This design was run with a modified .lib file in place of the original IHP SG13G2 PDK's. Gate delays, capacitances and power were changed (see the excerpt below), so these are not the results of the original IHP SG13G2. The PDK's .lef, .gds and wire RC files are unchanged.

File: src/rtl/eq_mix_pkg.sv
// Shared definitions for the 3-band equalizer recombiner.
// Sample width, FSM state encoding, saturation bounds and sign-extend/clamp helpers.
// Sums are carried at DW+2 bits so three full-scale bands cannot wrap.
package eq_mix_pkg;

    localparam int DW = 23;
    localparam int SW = DW + 2;

    typedef enum logic [1:0] {
        ST_WAIT = 2'd0,
        ST_SUM  = 2'd1,
        ST_OUT  = 2'd2
    } mix_state_t;

    localparam logic signed [SW-1:0] SAT_MAX = {3'b000, {(DW-1){1'b1}}};
    localparam logic signed [SW-1:0] SAT_MIN = {3'b111, {(DW-1){1'b0}}};

    function automatic logic signed [SW-1:0] sext(input logic [DW-1:0] x);
        return {{2{x[DW-1]}}, x};
    endfunction

    function automatic logic over_range(input logic signed [SW-1:0] s);
        return (s > SAT_MAX) || (s < SAT_MIN);
    endfunction

    function automatic logic [DW-1:0] saturate(input logic signed [SW-1:0] s);
        if (s > SAT_MAX)
            return SAT_MAX[DW-1:0];
        else if (s < SAT_MIN)
            return SAT_MIN[DW-1:0];
        else
            return s[DW-1:0];
    endfunction

endpackage

File: src/rtl/eq_band_capture.sv
// Per-band capture: rising-edge detect on the ready strobe, sample register and have flag.
// Capture is visible one edge after the strobe rises; cap is combinational for the FSM.
// No backpressure: a new rising edge always overwrites; clr restarts the have flag.
module eq_band_capture #(
    parameter int DW = eq_mix_pkg::DW
) (
    input  logic          clk,
    input  logic          rst,
    input  logic          rdy,
    input  logic [DW-1:0] din,
    input  logic          clr,
    output logic          cap,
    output logic          have,
    output logic [DW-1:0] sample
);

    logic prev;

    // prev resets high so a ready held across reset release is not a new edge
    assign cap = rdy & ~prev;

    // edge history, sample latch and have flag; clr keeps only this cycle's capture
    always_ff @(posedge clk) begin
        if (rst) begin
            prev   <= 1'b1;
            have   <= 1'b0;
            sample <= '0;
        end else begin
            prev <= rdy;
            if (cap)
                sample <= din;
            if (clr)
                have <= cap;
            else if (cap)
                have <= 1'b1;
        end
    end

endmodule

File: src/rtl/eq_band_mixer.sv
// Recombines low/mid/high band samples into one saturated mixed sample per frame.
// Latency: 2 edges from the final band capture to the RDYmix pulse (WAIT -> SUM -> OUT).
// No backpressure: output is a one-cycle pulse; late bands are forced to 0 after TIMEOUT.
module eq_band_mixer #(
    parameter int DW      = eq_mix_pkg::DW,
    parameter int TIMEOUT = 255
) (
    input  logic          clk,
    input  logic          rst,
    input  logic [DW-1:0] inLow,
    input  logic          RDYctrllow,
    input  logic [DW-1:0] inMid,
    input  logic          RDYctrlmid,
    input  logic [DW-1:0] inHigh,
    input  logic          RDYctrlhigh,
    output logic [DW-1:0] outMix,
    output logic          RDYmix,
    output logic          satFlag,
    output logic          missFlag,
    output logic          ovrFlag
);

    import eq_mix_pkg::*;

    localparam int          XW   = DW + 2;
    localparam logic [15:0] TMAX = 16'(TIMEOUT - 1);

    logic [2:0]           cap;
    logic [2:0]           have;
    logic [DW-1:0]        smp_low;
    logic [DW-1:0]        smp_mid;
    logic [DW-1:0]        smp_high;
    logic                 clr;
    logic                 all_next;
    logic [DW-1:0]        op_low;
    logic [DW-1:0]        op_mid;
    logic [DW-1:0]        op_high;
    mix_state_t           state;
    logic [15:0]          timer;
    logic                 miss;
    logic signed [XW-1:0] sum_r;

    // SUM hands the have flags over to the next frame
    assign clr      = (state == ST_SUM);
    assign all_next = &(have | cap);

    // a band that never arrived contributes zero
    assign op_low  = have[0] ? smp_low  : '0;
    assign op_mid  = have[1] ? smp_mid  : '0;
    assign op_high = have[2] ? smp_high : '0;

    eq_band_capture #(.DW(DW)) u_low (
        .clk    (clk),
        .rst    (rst),
        .rdy    (RDYctrllow),
        .din    (inLow),
        .clr    (clr),
        .cap    (cap[0]),
        .have   (have[0]),
        .sample (smp_low)
    );

    eq_band_capture #(.DW(DW)) u_mid (
        .clk    (clk),
        .rst    (rst),
        .rdy    (RDYctrlmid),
        .din    (inMid),
        .clr    (clr),
        .cap    (cap[1]),
        .have   (have[1]),
        .sample (smp_mid)
    );

    eq_band_capture #(.DW(DW)) u_high (
        .clk    (clk),
        .rst    (rst),
        .rdy    (RDYctrlhigh),
        .din    (inHigh),
        .clr    (clr),
        .cap    (cap[2]),
        .have   (have[2]),
        .sample (smp_high)
    );

    // frame FSM: collect bands (with timeout), sum, then clamp and emit one pulse
    always_ff @(posedge clk) begin
        if (rst) begin
            state    <= ST_WAIT;
            timer    <= '0;
            miss     <= 1'b0;
            sum_r    <= '0;
            outMix   <= '0;
            RDYmix   <= 1'b0;
            satFlag  <= 1'b0;
            missFlag <= 1'b0;
            ovrFlag  <= 1'b0;
        end else begin
            RDYmix   <= 1'b0;
            satFlag  <= 1'b0;
            missFlag <= 1'b0;
            ovrFlag  <= 1'b0;
            case (state)
                ST_WAIT: begin
                    ovrFlag <= |(cap & have);
                    if (all_next) begin
                        state <= ST_SUM;
                    end else if (|have) begin
                        if (timer == TMAX) begin
                            state <= ST_SUM;
                            miss  <= 1'b1;
                        end else begin
                            timer <= timer + 16'd1;
                        end
                    end
                end
                ST_SUM: begin
                    sum_r <= sext(op_low) + sext(op_mid) + sext(op_high);
                    timer <= '0;
                    state <= ST_OUT;
                end
                ST_OUT: begin
                    outMix   <= saturate(sum_r);
                    RDYmix   <= 1'b1;
                    satFlag  <= over_range(sum_r);
                    missFlag <= miss;
                    miss     <= 1'b0;
                    state    <= ST_WAIT;
                end
                default: begin
                    state <= ST_WAIT;
                end
            endcase
        end
    end

endmodule

File: config.mk
export PLATFORM = ihp-sg13g2
export DESIGN_NAME = eq_band_mixer
export DESIGN_NICKNAME = d
export VERILOG_FILES = /design/src/rtl/eq_mix_pkg.sv /design/src/rtl/eq_band_capture.sv /design/src/rtl/eq_band_mixer.sv
export SDC_FILE = /design/constraint.sdc
export NUM_CORES = 1
export LEC_CHECK = 0
export BUFFER_PORTS_ARGS = -buffer_cell sg13g2_buf_2
export CAP_MARGIN = 20
export CORE_ASPECT_RATIO = 0.75
export CORE_MARGIN = 20
export CORE_UTILIZATION = 40
export DETAILED_ROUTE_END_ITERATION = 12
export LIB_FILES = /design/modified/sg13g2_stdcell_typ_1p20V_25C.lib
export PLACE_DENSITY = 0.64
export SLEW_MARGIN = 10
export SYNTH_ARGS = -nofsm -noshare
export SYNTH_HDL_FRONTEND = slang
export SYNTH_SLANG_ARGS = --single-unit
File: constraint.sdc
create_clock -name clk -period 6.7 [get_ports clk]
set_input_delay 0.335 -clock clk [delete_from_list [all_inputs] [get_ports clk]]
set_output_delay 0.335 -clock clk [all_outputs]
set_load 0.005 [all_outputs]
File: ihp-sg13g2_excerpts/config.mk
# Some lines of ihp-sg13g2/config.mk
# The design's config.mk overrides what is set with ?=.
export DONT_USE_CELLS += \
sg13g2_lgcp_1 \
sg13g2_sighold \
sg13g2_slgcp_1 \
sg13g2_dfrbp_2
export MIN_ROUTING_LAYER    ?= Metal2
export MAX_ROUTING_LAYER    ?= Metal5
File: ihp-sg13g2_excerpts/tech.lef
# Some lines of ihp-sg13g2/lef/sg13g2_tech.lef
LAYER Metal1
  TYPE ROUTING ;
  DIRECTION HORIZONTAL ;
  PITCH 0.42 ;
  WIDTH 0.16 ;
END Metal1
LAYER Metal2
  TYPE ROUTING ;
  DIRECTION VERTICAL ;
  PITCH 0.48 ;
  WIDTH 0.20 ;
END Metal2
LAYER Metal3
  TYPE ROUTING ;
  DIRECTION HORIZONTAL ;
  PITCH 0.42 ;
  WIDTH 0.20 ;
END Metal3
LAYER Metal4
  TYPE ROUTING ;
  DIRECTION VERTICAL ;
  PITCH 0.48 ;
  WIDTH 0.20 ;
END Metal4
LAYER Metal5
  TYPE ROUTING ;
  DIRECTION HORIZONTAL ;
  PITCH 0.42 ;
  WIDTH 0.20 ;
END Metal5
# Some lines of ihp-sg13g2/lef/sg13g2_stdcell.lef
SITE CoreSite
  CLASS CORE ;
  SIZE 0.48 BY 3.78 ;
END CoreSite
File: ihp-sg13g2_excerpts/setRC.tcl
# Some lines of ihp-sg13g2/setRC.tcl
# kohm/um and pF/um, for estimates until the routed wires are extracted.
set_layer_rc -layer Metal2 -resistance 2.53519E-03 -capacitance 1.69121E-04
set_layer_rc -layer Metal3 -resistance 1.54329E-03 -capacitance 1.82832E-04
set_layer_rc -layer Metal4 -resistance 6.31424E-04 -capacitance 1.66454E-04
set_layer_rc -layer Metal5 -resistance 6.84051E-04 -capacitance 8.57431E-05
set_wire_rc -signal -resistance 2.07259E-03 -capacitance 1.73072E-04
set_wire_rc -clock -resistance 2.48603E-03 -capacitance 1.44812E-04
File: ihp-sg13g2_excerpts/modified/cells.lib
/* Modified .lib (not the original IHP SG13G2 values) */
/* Excerpt of the modified library that the flow read. Cells: for some kinds of gate, the type with
   the most total area after synthesis of the first run. Some cells of the worst setup path after
   synthesis of the first run are included. Delay tables are given for some arcs of that path, cut
   to the rows and columns near its slews and loads. Where several tables fit an arc's edges, the
   slowest sets its delay; tables that set no delay on this path are left out. The other tables are
   samples, cut to their first index points. Everything else is left out. */
/* /design/modified/sg13g2_stdcell_typ_1p20V_25C.lib (modified) */
library (sg13g2_stdcell_typ_1p20V_25C) {
  delay_model : table_lookup;
  capacitive_load_unit (1,pf);
  leakage_power_unit : "1pW";
  time_unit : "1ns";
  voltage_unit : "1V";
  nom_voltage : 1.2;
  power_lut_template (POWER_7x7ds1) {
    variable_1 : input_transition_time;
    variable_2 : total_output_net_capacitance;
  }
  lu_table_template (TIMING_DELAY_7x7ds1) {
    variable_1 : input_net_transition;
    variable_2 : total_output_net_capacitance;
  }
  power_lut_template (passive_POWER_7x1ds1) {
    variable_1 : input_transition_time;
  }
  cell (sg13g2_a21oi_1) {
    area : 9.072;
    cell_leakage_power : 106.464;
    pin (Y) {
      direction : "output";
      function : "!((A1*A2)+B1)";
      internal_power () {
        related_pin : "B1";
        rise_power (POWER_7x7ds1) {
          index_1 ("0.0186, 0.0966");
          index_2 ("0.001, 0.0234");
          values ( \
            "0.00160949, 0.00193062", \
            "0.00156683, 0.00175201" \
          );
        }
      }
    }
    pin (A1) {
      direction : "input";
      capacitance : 0.00346601;
    }
    pin (A2) {
      direction : "input";
      capacitance : 0.00350691;
    }
    pin (B1) {
      direction : "input";
      capacitance : 0.00331003;
    }
  }
  cell (sg13g2_a221oi_1) {
    area : 14.5152;
    pin (Y) {
      direction : "output";
      function : "!((A1*A2)+(B1*B2)+C1)";
      timing () {
        related_pin : "B2";
        timing_sense : negative_unate;
        timing_type : combinational;
        when : "(A1 * !A2 * B1 * !C1)";
        cell_rise (TIMING_DELAY_7x7ds1) {
          index_1 ("0.0186, 0.0966");
          index_2 ("0.001, 0.0234, 0.039");
          values ( \
            "0.178178, 0.509454, 0.737294", \
            "0.226203, 0.560399, 0.788792" \
          );
        }
      }
    }
    pin (A1) {
      direction : "input";
      capacitance : 0.00341153;
    }
    pin (A2) {
      direction : "input";
      capacitance : 0.00345284;
    }
    pin (B1) {
      direction : "input";
      capacitance : 0.00336321;
    }
    pin (B2) {
      direction : "input";
      capacitance : 0.00347368;
    }
    pin (C1) {
      direction : "input";
      capacitance : 0.00328429;
    }
  }
  cell (sg13g2_and2_1) {
    area : 9.072;
    cell_leakage_power : 151.371;
    pin (X) {
      direction : "output";
      function : "(A*B)";
      timing () {
        related_pin : "B";
        timing_sense : positive_unate;
        timing_type : combinational;
        cell_rise (TIMING_DELAY_7x7ds1) {
          index_1 ("0.0966, 0.174");
          index_2 ("0.001, 0.0234");
          values ( \
            "0.193386, 0.325687", \
            "0.233434, 0.368011" \
          );
        }
      }
    }
    pin (A) {
      direction : "input";
      capacitance : 0.00300022;
    }
    pin (B) {
      direction : "input";
      capacitance : 0.00299262;
    }
  }
  cell (sg13g2_buf_1) {
    area : 7.2576;
    cell_leakage_power : 63.9839;
    pin (X) {
      direction : "output";
      function : "A";
    }
    pin (A) {
      direction : "input";
      capacitance : 0.00235393;
    }
  }
  cell (sg13g2_buf_16) {
    area : 45.36;
    pin (X) {
      direction : "output";
      function : "A";
      timing () {
        related_pin : "A";
        timing_sense : positive_unate;
        timing_type : combinational;
        cell_rise (TIMING_DELAY_7x7ds1) {
          index_1 ("0.0186, 0.0966, 0.174, 0.3294");
          index_2 ("0.001, 0.3744, 0.624");
          values ( \
            "0.107462, 0.249489, 0.334086", \
            "0.179731, 0.32405, 0.408468", \
            "0.22661, 0.374799, 0.458844", \
            "0.294781, 0.451144, 0.534513" \
          );
        }
      }
    }
    pin (A) {
      direction : "input";
      capacitance : 0.0177319;
    }
  }
  cell (sg13g2_dfrbpq_1) {
    area : 48.9888;
    cell_leakage_power : 602.409;
    pin (Q) {
      direction : "output";
      function : "IQ";
      timing () {
        related_pin : "CLK";
        timing_sense : non_unate;
        timing_type : rising_edge;
        cell_rise (TIMING_DELAY_7x7ds1) {
          index_1 ("0.0186, 0.0966");
          index_2 ("0.001, 0.0234, 0.039");
          values ( \
            "0.276672, 0.392154, 0.468823", \
            "0.343173, 0.459673, 0.536547" \
          );
        }
      }
    }
    pin (CLK) {
      direction : "input";
      capacitance : 0.00326822;
      internal_power () {
        rise_power (passive_POWER_7x1ds1) {
          index_1 ("0.0186, 0.0966, 0.174");
          values ( \
            "0.0104945, 0.0101275, 0.0101526" \
          );
        }
      }
    }
    pin (D) {
      direction : "input";
      capacitance : 0.00167515;
    }
    pin (RESET_B) {
      direction : "input";
      capacitance : 0.00600226;
    }
    ff (IQ,IQN) {
      clear : "RESET_B'";
      clocked_on : "CLK";
      next_state : "D";
    }
  }
  cell (sg13g2_inv_1) {
    area : 5.4432;
    cell_leakage_power : 40.322;
    pin (Y) {
      direction : "output";
      function : "!(A)";
      timing () {
        related_pin : "A";
        timing_sense : negative_unate;
        timing_type : combinational;
        cell_rise (TIMING_DELAY_7x7ds1) {
          index_1 ("0.0186, 0.0966");
          index_2 ("0.001, 0.0234");
          values ( \
            "0.0248833, 0.102725", \
            "0.0481984, 0.154129" \
          );
        }
      }
    }
    pin (A) {
      direction : "input";
      capacitance : 0.0031542;
    }
  }
  cell (sg13g2_mux2_1) {
    area : 18.144;
    cell_leakage_power : 234.022;
    pin (X) {
      direction : "output";
      function : "(!S*A0)+(S*A1)";
      timing () {
        related_pin : "A0";
        timing_sense : positive_unate;
        timing_type : combinational;
        cell_rise (TIMING_DELAY_7x7ds1) {
          index_1 ("0.0186, 0.0966");
          index_2 ("0.001, 0.0234, 0.039");
          values ( \
            "0.0987584, 0.187037, 0.242526", \
            "0.143152, 0.231846, 0.287456" \
          );
        }
      }
    }
    pin (A0) {
      direction : "input";
      capacitance : 0.00300299;
    }
    pin (A1) {
      direction : "input";
      capacitance : 0.00311538;
    }
    pin (S) {
      direction : "input";
      capacitance : 0.00545433;
    }
  }
  cell (sg13g2_nand2_1) {
    area : 7.2576;
    cell_leakage_power : 95.0574;
    pin (Y) {
      direction : "output";
      function : "!(A*B)";
      timing () {
        related_pin : "A";
        timing_sense : negative_unate;
        timing_type : combinational;
        cell_fall (TIMING_DELAY_7x7ds1) {
          index_1 ("0.0186, 0.0966");
          index_2 ("0.001, 0.0234");
          values ( \
            "0.0379881, 0.156419", \
            "0.0666933, 0.208655" \
          );
        }
      }
      internal_power () {
        related_pin : "B";
        rise_power (POWER_7x7ds1) {
          index_1 ("0.0186, 0.0966");
          index_2 ("0.001, 0.0234");
          values ( \
            "0.00147698, 0.00158869", \
            "0.00136147, 0.00148561" \
          );
        }
      }
    }
    pin (A) {
      direction : "input";
      capacitance : 0.00279935;
    }
    pin (B) {
      direction : "input";
      capacitance : 0.00288878;
    }
  }
  cell (sg13g2_nor2_1) {
    area : 7.2576;
    cell_leakage_power : 65.5096;
    pin (Y) {
      direction : "output";
      function : "!(A+B)";
    }
    pin (A) {
      direction : "input";
      capacitance : 0.00307109;
    }
    pin (B) {
      direction : "input";
      capacitance : 0.00294825;
    }
  }
  cell (sg13g2_nor4_2) {
    area : 21.7728;
    pin (Y) {
      direction : "output";
      function : "!(A+B+C+D)";
      timing () {
        related_pin : "B";
        timing_sense : negative_unate;
        timing_type : combinational;
        cell_fall (TIMING_DELAY_7x7ds1) {
          index_1 ("0.174, 0.3294");
          index_2 ("0.001, 0.0468");
          values ( \
            "0.0831578, 0.176062", \
            "0.11029, 0.235511" \
          );
        }
      }
    }
    pin (A) {
      direction : "input";
      capacitance : 0.00581647;
    }
    pin (B) {
      direction : "input";
      capacitance : 0.00577433;
    }
    pin (C) {
      direction : "input";
      capacitance : 0.00572878;
    }
    pin (D) {
      direction : "input";
      capacitance : 0.00558931;
    }
  }
  cell (sg13g2_o21ai_1) {
    area : 9.072;
    cell_leakage_power : 121.574;
    pin (Y) {
      direction : "output";
      function : "!((A1+A2)*B1)";
      timing () {
        related_pin : "A1";
        timing_sense : negative_unate;
        timing_type : combinational;
        cell_rise (TIMING_DELAY_7x7ds1) {
          index_1 ("0.0186, 0.0966, 0.174, 0.3294");
          index_2 ("0.001, 0.0234");
          values ( \
            "0.0782046, 0.261644", \
            "0.111558, 0.299557", \
            "0.133244, 0.332005", \
            "0.164011, 0.39139" \
          );
        }
      }
    }
    pin (A1) {
      direction : "input";
      capacitance : 0.00300068;
    }
    pin (A2) {
      direction : "input";
      capacitance : 0.00297313;
    }
    pin (B1) {
      direction : "input";
      capacitance : 0.00285657;
    }
  }
  cell (sg13g2_or2_1) {
    area : 9.072;
    cell_leakage_power : 79.2775;
    pin (X) {
      direction : "output";
      function : "(A+B)";
    }
    pin (A) {
      direction : "input";
      capacitance : 0.00224656;
    }
    pin (B) {
      direction : "input";
      capacitance : 0.00209038;
    }
  }
  cell (sg13g2_or4_1) {
    area : 14.5152;
    pin (X) {
      direction : "output";
      function : "(A+B+C+D)";
      timing () {
        related_pin : "C";
        timing_sense : positive_unate;
        timing_type : combinational;
        cell_fall (TIMING_DELAY_7x7ds1) {
          index_1 ("0.0186, 0.0966");
          index_2 ("0.001, 0.0234");
          values ( \
            "0.302553, 0.460236", \
            "0.349194, 0.50804" \
          );
        }
      }
    }
    pin (A) {
      direction : "input";
      capacitance : 0.00235494;
    }
    pin (B) {
      direction : "input";
      capacitance : 0.00227241;
    }
    pin (C) {
      direction : "input";
      capacitance : 0.00224259;
    }
    pin (D) {
      direction : "input";
      capacitance : 0.00216788;
    }
  }
  cell (sg13g2_tiehi) {
    area : 7.2576;
    cell_leakage_power : 51.0982;
    pin (L_HI) {
      direction : "output";
      function : "1";
    }
  }
  cell (sg13g2_xnor2_1) {
    area : 14.5152;
    cell_leakage_power : 165.552;
    pin (Y) {
      direction : "output";
      function : "!(A^B)";
      timing () {
        related_pin : "B";
        timing_sense : non_unate;
        timing_type : combinational;
        cell_fall (TIMING_DELAY_7x7ds1) {
          index_1 ("0.0966, 0.174, 0.3294");
          index_2 ("0.001, 0.0234");
          values ( \
            "0.0877898, 0.225637", \
            "0.10832, 0.266087", \
            "0.134813, 0.332838" \
          );
        }
      }
    }
    pin (A) {
      direction : "input";
      capacitance : 0.00567801;
    }
    pin (B) {
      direction : "input";
      capacitance : 0.00513919;
    }
  }
}
# results with the modified .lib
; Cells and area after synthesis of the first run, for the excerpt's cell types
[synth_cells_by_type]
columns = cell_type, n, total_area_um2
row1 = dfrbpq_1, 146, 7152.4
row2 = nand2_1, 263, 1908.7
row3 = a21oi_1, 111, 1007.0
row4 = xnor2_1, 58, 841.9
row5 = nor2_1, 103, 747.5
row6 = o21ai_1, 73, 662.3
row7 = buf_1, 46, 333.8
row8 = and2_1, 25, 226.8
row9 = buf_16, 3, 136.1
row10 = or2_1, 13, 117.9
row11 = inv_1, 17, 92.5
row12 = mux2_1, 3, 54.4
row13 = a221oi_1, 3, 43.5
row14 = nor4_2, 2, 43.5
row15 = or4_1, 2, 29.0
row16 = tiehi, 1, 7.3
row17 = types not in the excerpt (22), 198, 2256.5
row18 = all cells, 1067, 15661.3

; Worst setup path after synthesis of the first run, arc by arc
; No wires, ideal clock.
[synth_path_start]
kind = register -> register
launch_clock_arrival_ns = 0.0000
[synth_path_arcs]
columns = cell_type, arc, edge_in_out, input_transition_ns, load_cap_pF, arc_delay_ns
row1 = dfrbpq_1, CLK->Q, rise->rise, 0.0000, 0.0180, 0.3484
row2 = buf_16, A->X, rise->rise, 0.1460, 0.0513, 0.2294
row3 = buf_16, A->X, rise->rise, 0.0623, 0.0424, 0.1638
row4 = nand2_1, A->Y, rise->fall, 0.0508, 0.0114, 0.1094
row5 = o21ai_1, A1->Y, fall->rise, 0.1006, 0.0061, 0.1552
row6 = and2_1, B->X, rise->rise, 0.1233, 0.0118, 0.2714
row7 = xnor2_1, B->Y, rise->fall, 0.1180, 0.0145, 0.1798
row8 = nor4_2, B->Y, fall->rise, 0.1534, 0.0094, 0.2052
row9 = nand2_1, B->Y, rise->fall, 0.1588, 0.0034, 0.1057
row10 = a221oi_1, B2->Y, fall->rise, 0.0612, 0.0084, 0.3142
row11 = o21ai_1, A1->Y, rise->fall, 0.2893, 0.0098, 0.1863
row12 = a22oi_1, A2->Y, fall->rise, 0.1258, 0.0088, 0.2429
row13 = nor4_2, B->Y, rise->fall, 0.2002, 0.0079, 0.1025
row14 = or4_1, C->X, fall->fall, 0.0663, 0.0028, 0.3440
row15 = nand4_1, B->Y, fall->rise, 0.0758, 0.0017, 0.0686
[synth_path_end]
arrival_time_ns = 3.0270
t_required_ns = 6.4765
path_slack_ns = 3.4495

# results with the modified .lib
==> summary.txt, run 1 <==
Route
  • Drt initial violations: between 200 and 300
  • DRC errors left: 0
  • Final ANT Viol Nets: 0
  • Vias/cell: ~5.3
  • Top Layer Used: Metal4
  • Wire length on Metal2: about 16 mm
  • WL/cell: approximately 22 um
  • DRT Pass-1 Iters: 4
  • Via count: 7661
  • Metal4 wire length: ~380 um
  • Total wire length: 32.00 mm
  • Routed wl Metal3: between 15 and 20 mm

Worst setup path
  • Crit path DAT: 5.19 ns
  • RR Startpoint: u_low.have
  • Worst Setup SP: u_low.have
  • R2R Setup Slk: 2.09 ns
  • Crit-path slowest cell: a221oi_1
  • R2R depth: 13
  • Type of origin of the critical path: flop
  • Crit path largest cell delay: 0.70 ns
  • Crit path max fanout: 8
  • Worst path required time: 7.28 ns
  • Critical setup path kind: reg -> reg
  • RR Endpoint: sum_r[23]
  • Worst path cell trace: buf_1, nand2_2, xnor2_1, xnor2_1, nand2b_2, o21ai_1, a221oi_1, a221oi_1, o21ai_1, a22oi_1, nor4_2, or4_1, nand4_1
  • CP endpoint kind: flop

STA
  • Fin. Hold Viols: 0
  • Max_slew headroom: 0.6946
  • Max-fanout violation count: 1
  • Period utilization: 0.6887
  • Unrepaired setup endpoints after global routing: false
  • Clock Skews: about 0.0093 ns
  • Minimum clock period: 4.614 ns
  • Max Freq: 0.2167 GHz
  • Setup Total Neg Slack: 0 ns
  • Worst Tran Pin Value: 0.7659 ns
  • Final slew viol count: 0
  • Worst hold slack: 0.4885 ns
  • Count of final setup violators: 0
  • Setup ws final: 2.086 ns

Run
  • Max-Cap Viols: 0

Global routing
  • Global-route usage over all layers: 0.07439
  • Global-route wire length before repair: about 50 mm
  • Pin count of the biggest net entering global routing: 17
  • Grt ovf: 0
  • Initial antenna violation count: 0
  • Vias in the first global route: 8125

Clock network
  • Clock root buffer: buf_8
  • CTS tree: built
  • CTS Buf Count: 49
  • CTS max path bufs: 3
  • Clock transition at path regs: 0.05 ns
  • Worst-Skew Late Latency: 0.83 ns
  • H-tree depth: 5
  • # clock sinks: 146
  • Setup bufs post-CTS: 0

Synth
  • Unique cell type count in the Yosys netlist: 38
  • Yosys Warn Count: 1
  • Mapped Cells: 1067
  • Post-synth top flop: dfrbpq_1
  • Syn Area/Cell: 14.68 um^2
  • Seq cells post-synth: 146
  • Register area share after synthesis: 0.4567
  • Syn Std Cell Area: 15660 um^2

Pwr
  • Pwr dens: roughly 100 nW/um^2
  • LEAKAGE: 1074 nW
  • Worst VDD drop: 3.472 mV
  • Total power: 2.065 mW

Cells and area
  • # nets final: 1508
  • Share of layout cells above drive strength 1: 0.1224
  • Layout area overhead: 28.55%
  • Fillers: around 2200
  • ANT cells: 0
  • Finished Layout Cells: 1446
  • Footprint of the multi-input gates: 7677 um^2
  • Seq. cell area: 7152 um^2

Place
  • Total placed cells including tap cells: 1310
  • DP HPWL: 24.83 mm
  • Dpl ws: 2.161 ns
  • # port buffers: 100
  • Placer Congestion: just over 0.5

Worst hold path
  • Hold depth: 2
  • WHS Endpoint: outMix[17]
  • Hold Crit Class: reg -> reg
  • Hold_sp: outMix[17]

Floorplanning
  • Die width: 268.5 um
  • Die ar.: 56750 um^2
  • Num rows: 44
  • Height of the die: 211.4 um
  • Core area: between 30000 and 40000 um^2
  • Io pins: 101
  • Initial Util: 0.4130
  • Tapcell count: 0

Run status
  • Outcome: finished, violations left
  • Failing checks: fanout limit
[sequential cells by signal, summed over array words and instances (netlist names), 2 cells and up]
| name | cells |
|---|---|
| outMix | 23 |
| state | 2 |
| sum_r | 25 |
| timer | 16 |
| u_high.sample | 23 |
| u_low.sample | 23 |
| u_mid.sample | 23 |
[synthesized netlist by cell type, types with 13 or more instances]
library cell | n | area share
a21oi_1 | 111 | 0.064
a22oi_1 | 15 | 0.010
and2_1 | 25 | 0.014
buf_1 | 46 | 0.021
dfrbpq_1 | 146 | 0.46
inv_1 | 17 | 0.0059
nand2_1 | 263 | 0.12
nand2_2 | 18 | 0.013
nand3_1 | 17 | 0.0098
nor2_1 | 103 | 0.048
nor2b_1 | 18 | 0.010
nor3_1 | 30 | 0.017
o21ai_1 | 73 | 0.042
or2_1 | 13 | 0.0075
xnor2_1 | 58 | 0.054
xor2_1 | 35 | 0.032
[through the flow]
step / instance area, um^2 / utilization
final: 20130 / 0.5309
after global routing: 20130 / 0.5309
after CTS: 20130 / 0.5309
after detailed placement: 17360 / 0.4578
after global placement: 17360 / 0.4578
after floorplan: 16710 / -
[worst max path at each step]
stage / cells past startpoint / endpoint / slack, ns
after floorplan: 14 / sum_r[23] / 3.45
after CTS: 13 / sum_r[23] / 2.10
after detailed placement: 13 / sum_r[23] / 2.16
after global placement: 13 / sum_r[23] / 2.36
after global routing: 13 / sum_r[23] / 1.71
final: 13 / sum_r[23] / 2.09
[routing by layer]
layer   global-route usage  vias to the layer above
Metal3              0.1366                       74
Metal2              0.1621                     3355
Metal5                   0                        -
Metal4            0.001218                        0
Metal1                   -                     4232
[cells by family (layout without fill, tap and decap cells)]
kind of cell	after synthesis	in the layout	synth area share
xor gates and xnor gates	93	93	0.08619
DFF	146	146	0.4567
muxes	3	3	0.003476
other	1	146	0.0004634
and+or+nand+nor	527	527	0.2718
AOI/OAI and AO/OA	213	213	0.1287
buffers and inverters	84	318	0.05271
[worst max-delay path, delay by kind of cell, from the launching register on]
kind            cells  cell delay, ns
flops               1            0.47
compound gates      5            1.99
xor+xnor            2            0.35
buf+inv             1            0.54
simple gates        5            1.01
[where the power goes]
| part | internal, mW | switching, mW |
|---|---|---|
| Sequential | 1.13 | 0.00890 |
| Combinational | 0.0369 | 0.0593 |
| Clock | 0.488 | 0.340 |
[cell type report]
cell class                      count  area share
Timing Repair Buffer              236      0.1270
Clock buffer                       49     0.07471
Multi-Input combinational cell    836      0.3813
Sequential cell                   146      0.3553
Tie cell                          146     0.05263
Inverter                           19    0.005317
Clock inverter                     14    0.003785
[repair_timing]
action | 4_1_cts | 5_1_grt
gates resized for setup | 0 | 0
hold buffers | 73 | 0
endpoints found under the hold margin | 80 | 0
[layout by cell type, fill, tap and decap left out, types with 3 or more instances in the layout]
master and instances:
or2_1 13, xnor2_1 58, nor2_1 103, a221oi_1 3, nor2b_1 18, and2_1 25
nand2_1 263, nand4_1 12, nand3_1 17, o21ai_1 73, a22oi_1 15, nand2_2 18
nor4_1 3, nand3b_1 3, nand2b_1 8, a21o_1 11, xor2_1 35, dfrbpq_1 146
tiehi 146, buf_16 16, buf_8 33, inv_1 31, nor3_1 30, mux2_1 3
buf_2 100, dlygate4sd3_1 73, a21oi_1 111, buf_1 63
No activity file was read; power rests on OpenSTA's default activity.
==> inputs of run 2 (changes only) <==
PLACE_DENSITY = 0.66   (was 0.64)
clock period = 3.9 ns   (was 6.7 ns; I/O delays follow)
# results with the modified .lib
==> summary.txt, run 2 (synthesized netlist as in run 1, its figures left out) <==
Cells and area
  • Largest register FFs: 25 (unchanged)
  • Finished Layout Cells: 1487 (was 1446)
  • Final design utilization: 0.5439 (was 0.5309)
  • Most frequent cells in the layout: 262 x nand2_1, 146 x tiehi, 143 x dfrbpq_1 (was 263 x nand2_1, 146 x dfrbpq_1, 146 x tiehi)
  • ANT cells: 0 (unchanged)
  • Commonest non-fill, non-tap cell in the layout: nand2_1 (unchanged)
  • Layout area overhead: 31.68% (was 28.55%)
  • Share of layout cells above drive strength 1: 0.1278 (was 0.1224)
  • # nets final: 1549 (was 1508)
  • Reg with most FFs: sum_r (unchanged)
  • Finished Cell Area: 20620 um^2 (was 20130 um^2)
  • Fillers: 2104 (was 2193)

Route
  • Final ANT Viol Nets: 0 (unchanged)
  • DRT Pass-1 Iters: 4 (unchanged)
  • Vias/cell: 5.250 (was 5.298)
  • WL/cell: 21.62 um (was 22.13 um)
  • Total wire length: 32.14 mm (was 32.00 mm)
  • Drt initial violations: 287 (unchanged)
  • Via count: 7807 (was 7661)
  • DRC errors left: 0 (unchanged)

Pwr
  • Switching pwr: 0.7001 mW (was 0.4082 mW)
  • Comb power frac: 0.049 (was 0.047)
  • Switching Share: 0.1971 (was 0.1977)
  • Part of the power in the clock network: 0.400 (was 0.401)
  • Internal: 2.852 mW (was 1.656 mW)
  • Sequential power share: 0.552 (about the same)
  • Worst VDD drop: 2.670 mV (was 3.472 mV)
  • Pwr dens: 172.3 nW/um^2 (was 102.6 nW/um^2)
  • LEAKAGE: 1057 nW (was 1074 nW)

Worst setup path
  • Worst path required time: 4.51 ns (was 7.28 ns)
  • Crit path max fanout: 8 (unchanged)
  • Crit path largest cell delay: 0.49 ns (was 0.70 ns)
  • RR Endpoint: sum_r[23] (unchanged)
  • Type of origin of the critical path: flop (unchanged)
  • Worst Setup SP: u_low.have (unchanged)
  • R2R Setup Slk: 0.26 ns (was 2.09 ns)
  • Critical setup path kind: reg -> reg (unchanged)
  • Crit path DAT: 4.25 ns (was 5.19 ns)
  • Crit-path slowest cell: dfrbpq_2 (was a221oi_1)
  • R2R depth: 14 (was 13)
  • RR Startpoint: u_low.have (unchanged)
  • CP endpoint kind: flop (unchanged)
  • Worst path cell trace: buf_8, buf_8, a22oi_1, o21ai_1, inv_2, xnor2_1, nor4_2, nand2_1, a221oi_1, o21ai_1, a22oi_1, nor4_2, or4_1, nand4_1 (was buf_1, nand2_2, xnor2_1, xnor2_1, nand2b_2, o21ai_1, a221oi_1, a221oi_1, o21ai_1, a22oi_1, nor4_2, or4_1, nand4_1)

Place
  • DP HPWL: 25.48 mm (was 24.83 mm)
  • Dpl ws: -0.03295 ns (was 2.161 ns)
  • Placer Congestion: 0.5272 (was 0.5186)
  • # port buffers: 100 (unchanged)
  • Total placed cells including tap cells: 1327 (was 1310)
  • Dpl cell area: 17520 um^2 (was 17360 um^2)

STA
  • Count of final setup violators: 0 (unchanged)
  • Max Freq: 0.2748 GHz (was 0.2167 GHz)
  • Period utilization: 0.9330 (was 0.6887)
  • Max_slew headroom: 0.8217 (was 0.6946)
  • Max-fanout violation count: 1 (unchanged)
  • Minimum clock period: 3.639 ns (was 4.614 ns)
  • Setup ws final: 0.2613 ns (was 2.086 ns)
  • Fin. Hold Viols: 0 (unchanged)
  • Clock Skews: 0.01266 ns (was 0.009344 ns)
  • Worst hold slack: 0.4299 ns (was 0.4885 ns)
  • Final slew viol count: 0 (unchanged)
  • Worst Tran Pin Value: 0.4471 ns (was 0.7659 ns)

Clock network
  • CTS max path bufs: 3 (unchanged)
  • Clock transition at path regs: 0.06 ns (was 0.05 ns)
  • Worst-Skew Late Latency: 0.83 ns (about the same)
  • CTS tree: built (unchanged)
  • # clock sinks: 146 (unchanged)
  • CTS Buf Count: 49 (unchanged)
  • H-tree depth: 5 (unchanged)
  • Clock root buffer: buf_8 (unchanged)

Floorplanning
  • Io pins: 101 (unchanged)
  • Die width: 268.5 um (unchanged)
  • Core area: 37920 um^2 (unchanged)
  • Num rows: 44 (unchanged)
  • Height of the die: 211.4 um (unchanged)
  • Die ar.: 56750 um^2 (unchanged)
  • Initial Util: 0.4130 (unchanged)
  • Tapcell count: 0 (unchanged)

Worst hold path
  • Hold Crit Class: in -> reg (was reg -> reg)
  • Hold depth: 4 (was 2)
  • WHS Endpoint: u_mid.sample[20] (was outMix[17])
  • Hold_sp: inMid[20] (was outMix[17])

Global routing
  • Global-route wire length before repair: 51.03 mm (was 50.38 mm)
  • Initial antenna violation count: 0 (unchanged)
  • Global-route usage over all layers: 0.07497 (was 0.07439)
  • Vias in the first global route: 8333 (was 8125)
  • Grt ovf: 0 (unchanged)
  • Pin count of the biggest net entering global routing: 17 (unchanged)

Run status
  • Failing checks: fanout limit (unchanged)
  • Outcome: finished, violations left (unchanged)

Run
  • Max-Cap Viols: 0 (unchanged)
## run 2: cell count changes in the layout (fill, tap and decap cells not counted), sizes merged
cell / change
buf: +33
dlygate4sd3: +8
## run 2: timing repair
item,CTS,global route
pin swaps,0,23
setup buffers,0,16
endpoints found under the hold margin,78,0
resized for setup,1,14
endpoints found under the setup margin,1,11
hold buffers,81,0
## run 2: worst max-delay path, delay by kind of cell, from the launching register on
family          cells  cell delay (ns)
simple gates        5             0.82
buf+inv             3             0.58
xor+xnor            1             0.18
flops               1             0.49
compound gates      5             1.37
## run 2: cell type report
class	count	area, um^2	share of cell area
clock inverter	14	76.20	0.003695
sequential	146	7158	0.3471
clock buffer	49	1504	0.07293
multi-input combinational	836	7693	0.3730
timing repair buffer	277	3025	0.1467
inverter	19	108.9	0.005278
tie	146	1060	0.05138
## run 2: worst max path at each step
stage / endpoint / slack [ns] / depth (start not counted)
5_1_grt: sum_r[19] / -0.1 / 15
3_3_place_gp: sum_r[23] / 0.1 / 13
4_1_cts: sum_r[23] / 0.03 / 13
3_5_place_dp: sum_r[23] / -0.03 / 13
2_1_floorplan: sum_r[23] / 0.65 / 14
6_report: sum_r[23] / 0.26 / 14
## run 2: per-layer routing
layer / track usage / wire length (um) / part of all wire / up-vias
Metal5: 0 / 6 / 0.00019 / -
Metal4: 0.0004569 / 495 / 0.015 / 2
Metal3: 0.1378 / 15870 / 0.49 / 77
Metal2: 0.1640 / 15770 / 0.49 / 3426
Metal1: - / - / - / 4302
## run 2: metrics by stage
| stage | total power, mW | setup TNS, ns |
|---|---|---|
| 3_3_place_gp | 2.124 | 0 |
| 5_1_grt | 3.670 | -0.3575 |
| 6_report | 3.553 | 0 |
| 4_1_cts | 3.569 | 0 |
| 3_5_place_dp | 2.127 | -0.03295 |
| 2_1_floorplan | 2.079 | 0 |
## run 2: power groups by stage
stage | Combinational (mW) | Sequential [mW] | Clock [mW]
2_1_floorplan | 0.0948 | 1.98 | 0
3_3_place_gp | 0.131 | 1.99 | 0
3_5_place_dp | 0.134 | 1.99 | 0
4_1_cts | 0.168 | 1.96 | 1.44
5_1_grt | 0.195 | 1.96 | 1.51
6_report | 0.173 | 1.96 | 1.42
